==> src/rtl/vram_port_arbiter_pkg.sv <==
// Shared types and constants for the VRAM port arbiter and the blocks that
// build its display address and vblank inputs.
package vram_port_arbiter_pkg;

  localparam int VRAM_ADDR_W = 17;
  localparam int VRAM_DATA_W = 4;

  // 640x480 visible geometry; callers derive disp_addr and vblank from these.
  localparam int H_VISIBLE = 640;
  localparam int V_VISIBLE = 480;

  typedef enum logic [1:0] {
    GNT_IDLE = 2'd0,
    GNT_DISP = 2'd1,
    GNT_WR   = 2'd2
  } grant_e;

  function automatic int level_width(input int depth);
    return $clog2(depth) + 1;
  endfunction

endpackage

==> src/rtl/vram_port_arbiter_if.sv <==
// Bundle of the display, writer and RAM-side signals of the VRAM arbiter.
// The arbiter uses the slave modport; requesters and the RAM use master.
interface vram_port_arbiter_if
  import vram_port_arbiter_pkg::*;
#(
  parameter int ADDR_W  = VRAM_ADDR_W,
  parameter int DATA_W  = VRAM_DATA_W,
  parameter int Q_DEPTH = 4
);
  localparam int LVL_W = level_width(Q_DEPTH);

  logic              disp_req;
  logic [ADDR_W-1:0] disp_addr;
  logic              disp_valid;
  logic [DATA_W-1:0] disp_data;
  logic              wr_valid;
  logic              wr_ready;
  logic [ADDR_W-1:0] wr_addr;
  logic [DATA_W-1:0] wr_data;
  logic              vblank;
  logic              ram_en;
  logic              ram_we;
  logic [ADDR_W-1:0] ram_addr;
  logic [DATA_W-1:0] ram_wdata;
  logic [DATA_W-1:0] ram_rdata;
  logic [LVL_W-1:0]  q_level;
  logic              busy;

  modport slave (
    input  disp_req, disp_addr, wr_valid, wr_addr, wr_data, vblank, ram_rdata,
    output disp_valid, disp_data, wr_ready, ram_en, ram_we, ram_addr, ram_wdata,
           q_level, busy
  );

  modport master (
    output disp_req, disp_addr, wr_valid, wr_addr, wr_data, vblank, ram_rdata,
    input  disp_valid, disp_data, wr_ready, ram_en, ram_we, ram_addr, ram_wdata,
           q_level, busy
  );

endinterface

==> src/rtl/vram_port_arbiter_wr_fifo_sync.sv <==
// Small synchronous FIFO holding pending VRAM writes. The head is read
// straight from the storage array so a pop can be registered by the caller.
module wr_fifo_sync
  import vram_port_arbiter_pkg::*;
#(
  parameter int DEPTH = 4,
  parameter int WIDTH = VRAM_ADDR_W + VRAM_DATA_W
) (
  input  logic                   clk,
  input  logic                   reset,
  input  logic                   i_push,
  input  logic [WIDTH-1:0]       i_push_data,
  input  logic                   i_pop,
  output logic [WIDTH-1:0]       o_head,
  output logic                   o_empty,
  output logic                   o_full,
  output logic [$clog2(DEPTH):0] o_level
);
  localparam int PTR_W = $clog2(DEPTH);

  logic [WIDTH-1:0] r_mem [DEPTH];
  logic [PTR_W-1:0] r_wr_ptr;
  logic [PTR_W-1:0] r_rd_ptr;
  logic [PTR_W:0]   r_level;
  logic             w_do_push;
  logic             w_do_pop;

  assign o_empty   = (r_level == '0);
  assign o_full    = (r_level == (PTR_W + 1)'(DEPTH));
  assign o_level   = r_level;
  assign o_head    = r_mem[r_rd_ptr];
  assign w_do_push = i_push && !o_full;
  assign w_do_pop  = i_pop && !o_empty;

  always_ff @(posedge clk) begin
    if (w_do_push) begin
      r_mem[r_wr_ptr] <= i_push_data;
    end
  end

  // DEPTH is a power of two, so the pointers wrap by plain overflow.
  always_ff @(posedge clk) begin
    if (reset) begin
      r_wr_ptr <= '0;
      r_rd_ptr <= '0;
      r_level  <= '0;
    end else begin
      if (w_do_push) begin
        r_wr_ptr <= r_wr_ptr + 1'b1;
      end
      if (w_do_pop) begin
        r_rd_ptr <= r_rd_ptr + 1'b1;
      end
      case ({w_do_push, w_do_pop})
        2'b10:   r_level <= r_level + 1'b1;
        2'b01:   r_level <= r_level - 1'b1;
        default: r_level <= r_level;
      endcase
    end
  end

endmodule

==> src/rtl/vram_port_arbiter.sv <==
// Shares a single-port VRAM between display scanout (absolute priority) and
// a FIFO-buffered game-logic writer that drains whenever the port is free.
module vram_port_arbiter
  import vram_port_arbiter_pkg::*;
#(
  parameter int ADDR_W      = VRAM_ADDR_W,
  parameter int DATA_W      = VRAM_DATA_W,
  parameter int Q_DEPTH     = 4,
  parameter int VBLANK_ONLY = 0
) (
  input  logic               clk,
  input  logic               reset,
  vram_port_arbiter_if.slave bus
);
  localparam int LVL_W   = level_width(Q_DEPTH);
  localparam int ENTRY_W = ADDR_W + DATA_W;

  grant_e             w_grant;
  logic               w_push;
  logic               w_pop;
  logic               w_fifo_empty;
  logic               w_fifo_full;
  logic [ENTRY_W-1:0] w_head;
  logic [LVL_W-1:0]   w_level;

  logic               r_ram_en;
  logic               r_ram_we;
  logic [ADDR_W-1:0]  r_ram_addr;
  logic [DATA_W-1:0]  r_ram_wdata;
  logic               r_rd_s1;
  logic               r_rd_s2;

  always_comb begin
    w_grant = GNT_IDLE;
    if (bus.disp_req) begin
      w_grant = GNT_DISP;
    end else if (!w_fifo_empty && ((VBLANK_ONLY == 0) || bus.vblank)) begin
      w_grant = GNT_WR;
    end
  end

  assign w_push = bus.wr_valid && !w_fifo_full;
  assign w_pop  = (w_grant == GNT_WR);

  wr_fifo_sync #(
    .DEPTH (Q_DEPTH),
    .WIDTH (ENTRY_W)
  ) u_wr_fifo (
    .clk         (clk),
    .reset       (reset),
    .i_push      (w_push),
    .i_push_data ({bus.wr_addr, bus.wr_data}),
    .i_pop       (w_pop),
    .o_head      (w_head),
    .o_empty     (w_fifo_empty),
    .o_full      (w_fifo_full),
    .o_level     (w_level)
  );

  // Address/data hold their last value on idle cycles; only en/we drop.
  always_ff @(posedge clk) begin
    if (reset) begin
      r_ram_en    <= 1'b0;
      r_ram_we    <= 1'b0;
      r_ram_addr  <= '0;
      r_ram_wdata <= '0;
      r_rd_s1     <= 1'b0;
      r_rd_s2     <= 1'b0;
    end else begin
      r_rd_s1 <= (w_grant == GNT_DISP);
      r_rd_s2 <= r_rd_s1;
      case (w_grant)
        GNT_DISP: begin
          r_ram_en   <= 1'b1;
          r_ram_we   <= 1'b0;
          r_ram_addr <= bus.disp_addr;
        end
        GNT_WR: begin
          r_ram_en                  <= 1'b1;
          r_ram_we                  <= 1'b1;
          {r_ram_addr, r_ram_wdata} <= w_head;
        end
        default: begin
          r_ram_en <= 1'b0;
          r_ram_we <= 1'b0;
        end
      endcase
    end
  end

  assign bus.ram_en     = r_ram_en;
  assign bus.ram_we     = r_ram_we;
  assign bus.ram_addr   = r_ram_addr;
  assign bus.ram_wdata  = r_ram_wdata;
  assign bus.disp_valid = r_rd_s2;
  // Gated so the display never sees stale RAM output outside a valid slot.
  assign bus.disp_data  = r_rd_s2 ? bus.ram_rdata : '0;
  assign bus.wr_ready   = !w_fifo_full;
  assign bus.q_level    = w_level;
  assign bus.busy       = (w_level != '0) || r_ram_we;

endmodule

==> src/flat_wrapper.sv <==
// flat-port wrapper written by rule: the top's interface ports become plain ports
module vram_port_arbiter_flat import vram_port_arbiter_pkg::*;
#(
  parameter int ADDR_W      = VRAM_ADDR_W,
  parameter int DATA_W      = VRAM_DATA_W,
  parameter int Q_DEPTH     = 4,
  parameter int VBLANK_ONLY = 0
)
  (clk, reset, bus_disp_req, bus_disp_addr, bus_wr_valid, bus_wr_addr, bus_wr_data, bus_vblank, bus_ram_rdata, bus_disp_valid, bus_disp_data, bus_wr_ready, bus_ram_en, bus_ram_we, bus_ram_addr, bus_ram_wdata, bus_q_level, bus_busy);
  vram_port_arbiter_if #(.ADDR_W(ADDR_W), .DATA_W(DATA_W), .Q_DEPTH(Q_DEPTH)) bus_i ();
  input  logic clk;
  input  logic reset;
  input wire logic [$bits(bus_i.disp_req)-1:0] bus_disp_req;
  input wire logic [$bits(bus_i.disp_addr)-1:0] bus_disp_addr;
  input wire logic [$bits(bus_i.wr_valid)-1:0] bus_wr_valid;
  input wire logic [$bits(bus_i.wr_addr)-1:0] bus_wr_addr;
  input wire logic [$bits(bus_i.wr_data)-1:0] bus_wr_data;
  input wire logic [$bits(bus_i.vblank)-1:0] bus_vblank;
  input wire logic [$bits(bus_i.ram_rdata)-1:0] bus_ram_rdata;
  output wire logic [$bits(bus_i.disp_valid)-1:0] bus_disp_valid;
  output wire logic [$bits(bus_i.disp_data)-1:0] bus_disp_data;
  output wire logic [$bits(bus_i.wr_ready)-1:0] bus_wr_ready;
  output wire logic [$bits(bus_i.ram_en)-1:0] bus_ram_en;
  output wire logic [$bits(bus_i.ram_we)-1:0] bus_ram_we;
  output wire logic [$bits(bus_i.ram_addr)-1:0] bus_ram_addr;
  output wire logic [$bits(bus_i.ram_wdata)-1:0] bus_ram_wdata;
  output wire logic [$bits(bus_i.q_level)-1:0] bus_q_level;
  output wire logic [$bits(bus_i.busy)-1:0] bus_busy;
  assign bus_i.disp_req = bus_disp_req;
  assign bus_i.disp_addr = bus_disp_addr;
  assign bus_i.wr_valid = bus_wr_valid;
  assign bus_i.wr_addr = bus_wr_addr;
  assign bus_i.wr_data = bus_wr_data;
  assign bus_i.vblank = bus_vblank;
  assign bus_i.ram_rdata = bus_ram_rdata;
  assign bus_disp_valid = bus_i.disp_valid;
  assign bus_disp_data = bus_i.disp_data;
  assign bus_wr_ready = bus_i.wr_ready;
  assign bus_ram_en = bus_i.ram_en;
  assign bus_ram_we = bus_i.ram_we;
  assign bus_ram_addr = bus_i.ram_addr;
  assign bus_ram_wdata = bus_i.ram_wdata;
  assign bus_q_level = bus_i.q_level;
  assign bus_busy = bus_i.busy;
  vram_port_arbiter #(.ADDR_W(ADDR_W), .DATA_W(DATA_W), .Q_DEPTH(Q_DEPTH), .VBLANK_ONLY(VBLANK_ONLY)) u_core (.clk(clk), .reset(reset), .bus(bus_i));
endmodule
==> config.mk <==
export PLATFORM = ihp-sg13g2
export DESIGN_NAME = vram_port_arbiter_flat
export DESIGN_NICKNAME = d
export VERILOG_FILES = /design/src/rtl/vram_port_arbiter_pkg.sv /design/src/rtl/vram_port_arbiter_if.sv /design/src/rtl/vram_port_arbiter_wr_fifo_sync.sv /design/src/rtl/vram_port_arbiter.sv /design/src/flat_wrapper.sv
export SDC_FILE = /design/constraint.sdc
export NUM_CORES = 1
export LEC_CHECK = 0
export ABC_CLOCK_PERIOD_IN_PS = 1550
export CORE_MARGIN = 35
export CORE_UTILIZATION = 51
export CTS_BUF_LIST = sg13g2_buf_2
export DETAILED_ROUTE_END_ITERATION = 8
export DONT_BUFFER_PORTS = 1
export PLACE_DENSITY = 0.73
export SLEW_MARGIN = 20
export SYNTH_ARGS = -nofsm -noshare
export SYNTH_HDL_FRONTEND = slang
export SYNTH_SLANG_ARGS = --single-unit
==> constraint.sdc <==
create_clock -name clk -period 1.55 [get_ports clk]
set_clock_uncertainty 0.05 [all_clocks]
set_input_delay 0.155 -clock clk [delete_from_list [all_inputs] [get_ports clk]]
set_output_delay 0.155 -clock clk [all_outputs]
set_load 0.02 [all_outputs]
==> out/qor.yml, run 1 <==
grt_pass1_wl_um: 27500
nets: 664
cts-htree-levels: 5
avgSynthCellArea_um2: 25.3
status: "finished, violations left"
netlist_area_mm2: 0.00981
synth_top_area_cell: "dfrbpq_1"
numPortBuffers: 0
final_util_pct: 65.3
fp-row-count: 35
cts.sinks: 118
ys_types: 31
hold_depth: 4
detailed_place_hpwl_um: 13100
synth.most_common_cell: "dfrbpq_1"
initial_core_util_pct: 53.6
r2r_cells: 7
cp_top_family: "buffers and inverters"
cts.root.buffer_cell: "buf_2"
synth_cells: 387
ys_warn_count: 1
routed_wl_um: 18500
first_global_vias: 3767
synthFlopType: "dfrbpq_1"
place_congestion: 0.544
slowest_delay_ns: 0.40
power_density_mw_per_mm2: 652
r2r-end: "u_core.bus.ram_addr[4]$_SDFFE_PP0P_"
synth_top_area_share_pct: 59.0
syn_to_final_growth_pct: 21.8
design_area_mm2: 0.0119
via_per_inst: 5.53
cpMostUsedCell: "buf_1"
start_kind: "register"
vias: 3458
grt_max_degree: 43
cts_buffer_depth: 3
period_share_pct: 95.1
min_from: "bus_wr_valid"
setup_slack_ns: 0.0761
antenna_left: 0
coreArea_mm2: 0.0183
post_dp_cell_area_mm2: 0.0106
wl_metal2_um: 10400
num_antenna_cells: 0
grt_usage_pct: 5.64
worst-path-buf-inv: 4
antenna_found_initial: 0
drive_gt1_share_pct: 12.5
synth-compound-area-share_pct: 5.20
path_class: "register to register"
tightestPinTransition_ns: 0.339
drt_iter0_markers: 141
post_drt_wl_per_cell_um: 29.6
irDropWorstVdd_mv: 6.02
fp.dieH_um: 209
min_to: "u_core.u_wr_fifo.r_wr_ptr[0]$_SDFFE_PP0P_"
clk_latency_ns: 0.41
overflow: 0
place_ws_ns: -0.0668
io_pins: 80
drv_fanout: 1
timing.setup.tns_ns: 0
setup_viol: 0
max_freq_mhz: 678
fillers: 830
cts_made_buffers: 49
endpoint_kind: "register"
seq_area_frac_synth_pct: 59.0
synth_comb_area_leader: "multiplexers"
synth_seq_cells: 118
total_power_mw: 7.78
path_max_fanout: 8
grt_setup_unrepaired: "true"
cp_cell_sequence: "buf_1 > nor3_2 > buf_4 > buf_1 > a21oi_1 > a221oi_1 > dlygate4sd3_1"
regArea_mm2: 0.00578
synth-xor-area-share_pct: 0.740
cp_data_arrival_time_ns: 1.72
clk_pin_slew_ns: 0.05
tapCellCount: 0
cts_tree: "built"
relSlewSlack_pct: 86.5
power.leakage_nw: 478
multi_input_area_mm2: 0.00347
synthTopCellsByArea: "dfrbpq_1 59%, mux2_1 16%, mux4_1 8.2%"
drc: 0
period_minus_slack_ns: 1.47
dr.pass1.iters: 4
r2r_setup_slack_ns: 0.08
metal3_length_um: 7900
die_w_um: 209
wl_metal4_um: 254
cp.required_ns: 1.80
synthMuxAreaShare_pct: 23.7
hold_viol_final: 0
top_layer_used: "Metal5"
drv_cap: 0
fp.dieArea_mm2: 0.0435
violations: "fanout limit"
slowest_stage: "dlygate4sd3_1"
slew_viol_final: 0
r2r_start: "u_core.u_wr_fifo.o_level[2]$_SDFFE_PP0P_"
synth-simple-area-share_pct: 5.64
hold_path.class: "primary input to register"
synthTopCellsByCount: "118 x dfrbpq_1, 84 x mux2_1, 24 x a21oi_1"
==> power by group <==
group / switching, mW / internal [mW]
logic: 0.349 / 0.656
registers: 0.299 / 5.05
clock network: 0.788 / 0.637
==> logic make-up (layout without fill, tap and decap cells) <==
family | Yosys count | count (layout)
AO/OA/AOI/OAI | 46 | 46
multiplexers | 105 | 105
flip-flops | 118 | 118
buffers and inverters | 52 | 173
other | 1 | 118
XOR/XNOR | 5 | 5
AND/OR/NAND/NOR | 60 | 60
==> how the worst max path moves through the flow <==
stage / endpoint / depth (start not counted) / startpoint
3_5_place_dp: u_core.u_wr_fifo.r_mem[0][4]$_DFFE_PP_ / 5 / u_core.u_wr_fifo.o_level[0]$_SDFFE_PP0P_
2_1_floorplan: u_core.u_wr_fifo.r_mem[3][0]$_DFFE_PP_ / 7 / u_core.u_wr_fifo.o_level[0]$_SDFFE_PP0P_
5_1_grt: u_core.bus.ram_addr[4]$_SDFFE_PP0P_ / 7 / u_core.u_wr_fifo.o_level[2]$_SDFFE_PP0P_
6_report: u_core.bus.ram_addr[4]$_SDFFE_PP0P_ / 7 / u_core.u_wr_fifo.o_level[2]$_SDFFE_PP0P_
4_1_cts: u_core.bus.ram_addr[4]$_SDFFE_PP0P_ / 7 / u_core.u_wr_fifo.o_level[0]$_SDFFE_PP0P_
3_3_place_gp: u_core.u_wr_fifo.r_mem[3][5]$_DFFE_PP_ / 6 / u_core.u_wr_fifo.o_level[1]$_SDFFE_PP0P_
==> layout by cell type, fill, tap and decap left out, types with 5 or more instances in the layout <==
master         count
tiehi            118
mux4_1            21
inv_1             30
nand2_1            9
nand2b_1          20
mux2_1            84
dlygate4sd3_1     41
buf_8              7
nor2_1             9
buf_1             33
a21oi_1           24
buf_2             53
a221oi_1          17
dfrbpq_1         118
o21ai_1            5
buf_4              8
==> per-layer routing <==
| metal | vias up | GRT usage, % |
|---|---|---|
| Metal1 | 1843 | - |
| Metal2 | 1568 | 14.4 |
| Metal3 | 45 | 8.75 |
| Metal4 | 2 | 0.0406 |
| Metal5 | - | 0 |
==> worst register-to-register path, stage delays in order (launching register included) <==
cell,delay (ns)
dfrbpq_1,0.19
buf_1,0.12
nor3_2,0.14
buf_4,0.15
buf_1,0.11
a21oi_1,0.08
a221oi_1,0.14
dlygate4sd3_1,0.40
==> state kept, by name, indices dropped and copies added (netlist names), 2 cells and up, named ones only <==
register                   cells
u_core.bus.ram_addr           17
u_core.bus.ram_wdata           4
u_core.u_wr_fifo.o_level       3
u_core.u_wr_fifo.r_mem        84
u_core.u_wr_fifo.r_rd_ptr      2
u_core.u_wr_fifo.r_wr_ptr      2
==> cell type report <==
type                            count  share of cell area, %
Inverter                           21                  0.972
Clock inverter                     10                  0.456
Multi-Input combinational cell    216                   29.0
Tie cell                          118                   7.17
Timing Repair Buffer               93                   10.3
Sequential cell                   118                   48.4
Clock buffer                       49                   3.72
==> stage by stage <==
stage	hold slack [ns]	instances
2_1_floorplan	0.196	504
3_3_place_gp	0.182	508
3_5_place_dp	0.184	508
4_1_cts	0.0205	611
5_1_grt	0.0107	625
6_report	0.0369	625
==> timing repair <==
action	CTS	global route
endpoints found under the hold margin	118	0
hold buffers	41	0
resized for setup	3	5
setup buffers	3	2
endpoints found under the setup margin	39	30
pin swaps	1	2
(Power assumes the default switching activity.)
==> run 2: changes to the inputs <==
==> constraint.sdc (replaced) <==
create_clock -name clk -period 1.55 [get_ports clk]
set_clock_uncertainty 0.05 [all_clocks]
set_input_delay 0.3875 -clock clk [delete_from_list [all_inputs] [get_ports clk]]
set_output_delay 0.3875 -clock clk [all_outputs]
set_load 0.02 [all_outputs]
==> out/qor.yml, run 2 (synthesized netlist as in run 1, its figures left out) <==
status: "finished, violations left"  # unchanged
violations: "fanout limit"  # unchanged
regArea_mm2: 0.00578  # unchanged
place_ws_ns: 0.0975  # was -0.0668 ns
fp-row-count: 35  # unchanged
io_pins: 80  # unchanged
die_w_um: 209  # unchanged
cts.sinks: 118  # unchanged
instances_no_fill: 583  # was 625
cts_buffer_depth: 3  # unchanged
r2r-end: "u_core.u_wr_fifo.r_mem[1][5]$_DFFE_PP_"  # was u_core.bus.ram_addr[4]$_SDFFE_PP0P_
post-cts-setup-buffer-count: 0  # was 3
grt_pass1_wl_um: 26400  # was 27500 um
endpoint_kind: "register"  # unchanged
startpoint: "u_core.u_wr_fifo.o_level[0]$_SDFFE_PP0P_"  # was u_core.u_wr_fifo.o_level[2]$_SDFFE_PP0P_
initial_core_util_pct: 53.6  # unchanged
clockPowerShare_pct: 18.8  # was 18.3%
grt_setup_unrepaired: "false"  # was true
routed_wl_um: 18500  # about the same
start_kind: "register"  # unchanged
drv_fanout: 1  # unchanged
overflow: 0  # unchanged
cp_data_arrival_time_ns: 1.68  # was 1.72 ns
cts.root.buffer_cell: "buf_2"  # unchanged
tapCellCount: 0  # unchanged
total_power_mw: 7.71  # was 7.78 mW
first_global_vias: 3453  # was 3767
path_class: "register to register"  # unchanged
irDropWorstVdd_mv: 3.81  # was 6.02 mV
fillers: 872  # was 830
wl_metal4_um: 127  # was 254 um
vias: 3333  # was 3458
drv_cap: 0  # unchanged
dr.pass1.iters: 4  # unchanged
r2r_cells: 5  # was 7
fp.dieH_um: 209  # unchanged
detailed_place_hpwl_um: 13000  # was 13100 um
numPortBuffers: 0  # unchanged
nets: 622  # was 664
regMostFlops: "u_core.u_wr_fifo.r_mem"  # unchanged
wl_metal2_um: 10100  # was 10400 um
period_share_pct: 92.8  # was 95.1%
cp.required_ns: 1.79  # was 1.80 ns
power_frac_comb_pct: 11.9  # was 12.9%
slew_viol_final: 0  # unchanged
dp.cells: 504  # was 508
coreArea_mm2: 0.0183  # unchanged
drt_iter0_markers: 133  # was 141
cts_made_buffers: 49  # unchanged
metal3_length_um: 8290  # was 7900 um
hold_ws_ns: 0.0239  # was 0.0369 ns
power.leakage_nw: 505  # was 478 nW
switchingPower_mw: 1.42  # was 1.44 mW
cts-htree-levels: 5  # unchanged
largest_reg_flops: 84  # unchanged
clk_latency_ns: 0.41  # about the same
fp.dieArea_mm2: 0.0435  # unchanged
relSlewSlack_pct: 81.7  # was 86.5%
setup_slack_ns: 0.111  # was 0.0761 ns
setup_viol: 0  # unchanged
max_freq_mhz: 695  # was 678 MHz
power_density_mw_per_mm2: 683  # was 652 mW/mm^2
drive_gt1_share_pct: 11.5  # was 12.5%
syn_to_final_growth_pct: 15.0  # was 21.8%
grt_max_degree: 45  # was 43
internal_power_mw: 6.28  # was 6.35 mW
antenna_left: 0  # unchanged
r2r_start: "u_core.u_wr_fifo.o_level[0]$_SDFFE_PP0P_"  # was u_core.u_wr_fifo.o_level[2]$_SDFFE_PP0P_
path_max_fanout: 8  # unchanged
period_minus_slack_ns: 1.44  # was 1.47 ns
cp_cell_sequence: "nand2b_2 > o21ai_1 > nor2b_2 > buf_1 > mux2_1"  # was buf_1 > nor3_2 > buf_4 > buf_1 > a21oi_1 > a221oi_1 > dlygate4sd3_1
timing.setup.tns_ns: 0  # unchanged
drc: 0  # unchanged
via_per_inst: 5.72  # was 5.53
layout_common_cells: "118 x dfrbpq_1, 118 x tiehi, 84 x mux2_1"  # unchanged
grt_usage_pct: 5.50  # was 5.64%
slowest_stage: "o21ai_1"  # was dlygate4sd3_1
endpoint: "u_core.u_wr_fifo.r_mem[1][5]$_DFFE_PP_"  # was u_core.bus.ram_addr[4]$_SDFFE_PP0P_
hold_viol_final: 0  # unchanged
seqPwrFrac_pct: 69.3  # was 68.8%
swShare_pct: 18.5  # was 18.4%
place_congestion: 0.543  # was 0.544
post_drt_wl_per_cell_um: 31.8  # was 29.6 um
design_area_mm2: 0.0113  # was 0.0119 mm^2
num_antenna_cells: 0  # unchanged
tightestPinTransition_ns: 0.460  # was 0.339 ns
antenna_found_initial: 0  # unchanged
cts_tree: "built"  # unchanged
multi_input_area_mm2: 0.00346  # was 0.00347 mm^2
clk_pin_slew_ns: 0.05  # about the same
slowest_delay_ns: 0.38  # was 0.40 ns
final_util_pct: 61.7  # was 65.3%
r2r_setup_slack_ns: 0.11  # was 0.08 ns
hold_path.class: "primary input to register"  # unchanged
post_dp_cell_area_mm2: 0.0105  # was 0.0106 mm^2
run 2: critical path: cells and delay by family, from the launching register on:
family	cells	cell delay, ns
AO/OA/AOI/OAI	1	0.38
AND/OR/NAND/NOR	2	0.25
buffers and inverters	1	0.24
flip-flops	1	0.20
multiplexers	1	0.20
run 2: power groups by stage:
stage / Sequential (mW) / Combinational [mW] / Clock [mW]
2_1_floorplan: 5.29 / 0.784 / 0
3_3_place_gp: 5.38 / 0.845 / 0
3_5_place_dp: 5.41 / 0.868 / 0
4_1_cts: 5.35 / 0.893 / 1.44
5_1_grt: 5.39 / 0.999 / 1.60
6_report: 5.34 / 0.919 / 1.45
run 2: final cells by class:
type	instances	area share, %
Timing Repair Buffer	51	5.02
Multi-Input combinational cell	216	30.7
Sequential cell	118	51.3
Clock buffer	49	3.94
Inverter	21	1.03
Tie cell	118	7.59
Clock inverter	10	0.483
run 2: timing repair:
action | in CTS | in global routing
hold endpoints to repair | 14 | 18
hold buffers | 5 | 12
gates resized for setup | 0 | 0
run 2: routing by layer:
| metal | global-route usage, % | part of all wire, % | up-vias |
|---|---|---|---|
| Metal1 | - | - | 1759 |
| Metal2 | 13.3 | 55 | 1547 |
| Metal3 | 9.07 | 45 | 27 |
| Metal4 | 0.0812 | 0.69 | 0 |
| Metal5 | 0 | 0 | - |
run 2: worst min path at each step:
stage                                          from                                      end  depth (start not counted)
after floorplan           u_core.r_rd_s1$_SDFF_PP0_         u_core.bus.disp_valid$_SDFF_PP0_                          1
after CTS                                     reset     u_core.bus.ram_addr[12]$_SDFFE_PP0P_                          1
after global placement    u_core.r_rd_s1$_SDFF_PP0_         u_core.bus.disp_valid$_SDFF_PP0_                          1
after global routing                bus_wr_addr[12]  u_core.u_wr_fifo.r_mem[2][16]$_DFFE_PP_                          1
after detailed placement  u_core.r_rd_s1$_SDFF_PP0_         u_core.bus.disp_valid$_SDFF_PP0_                          1
final                                  bus_disp_req      u_core.bus.ram_addr[0]$_SDFFE_PP0P_                          1
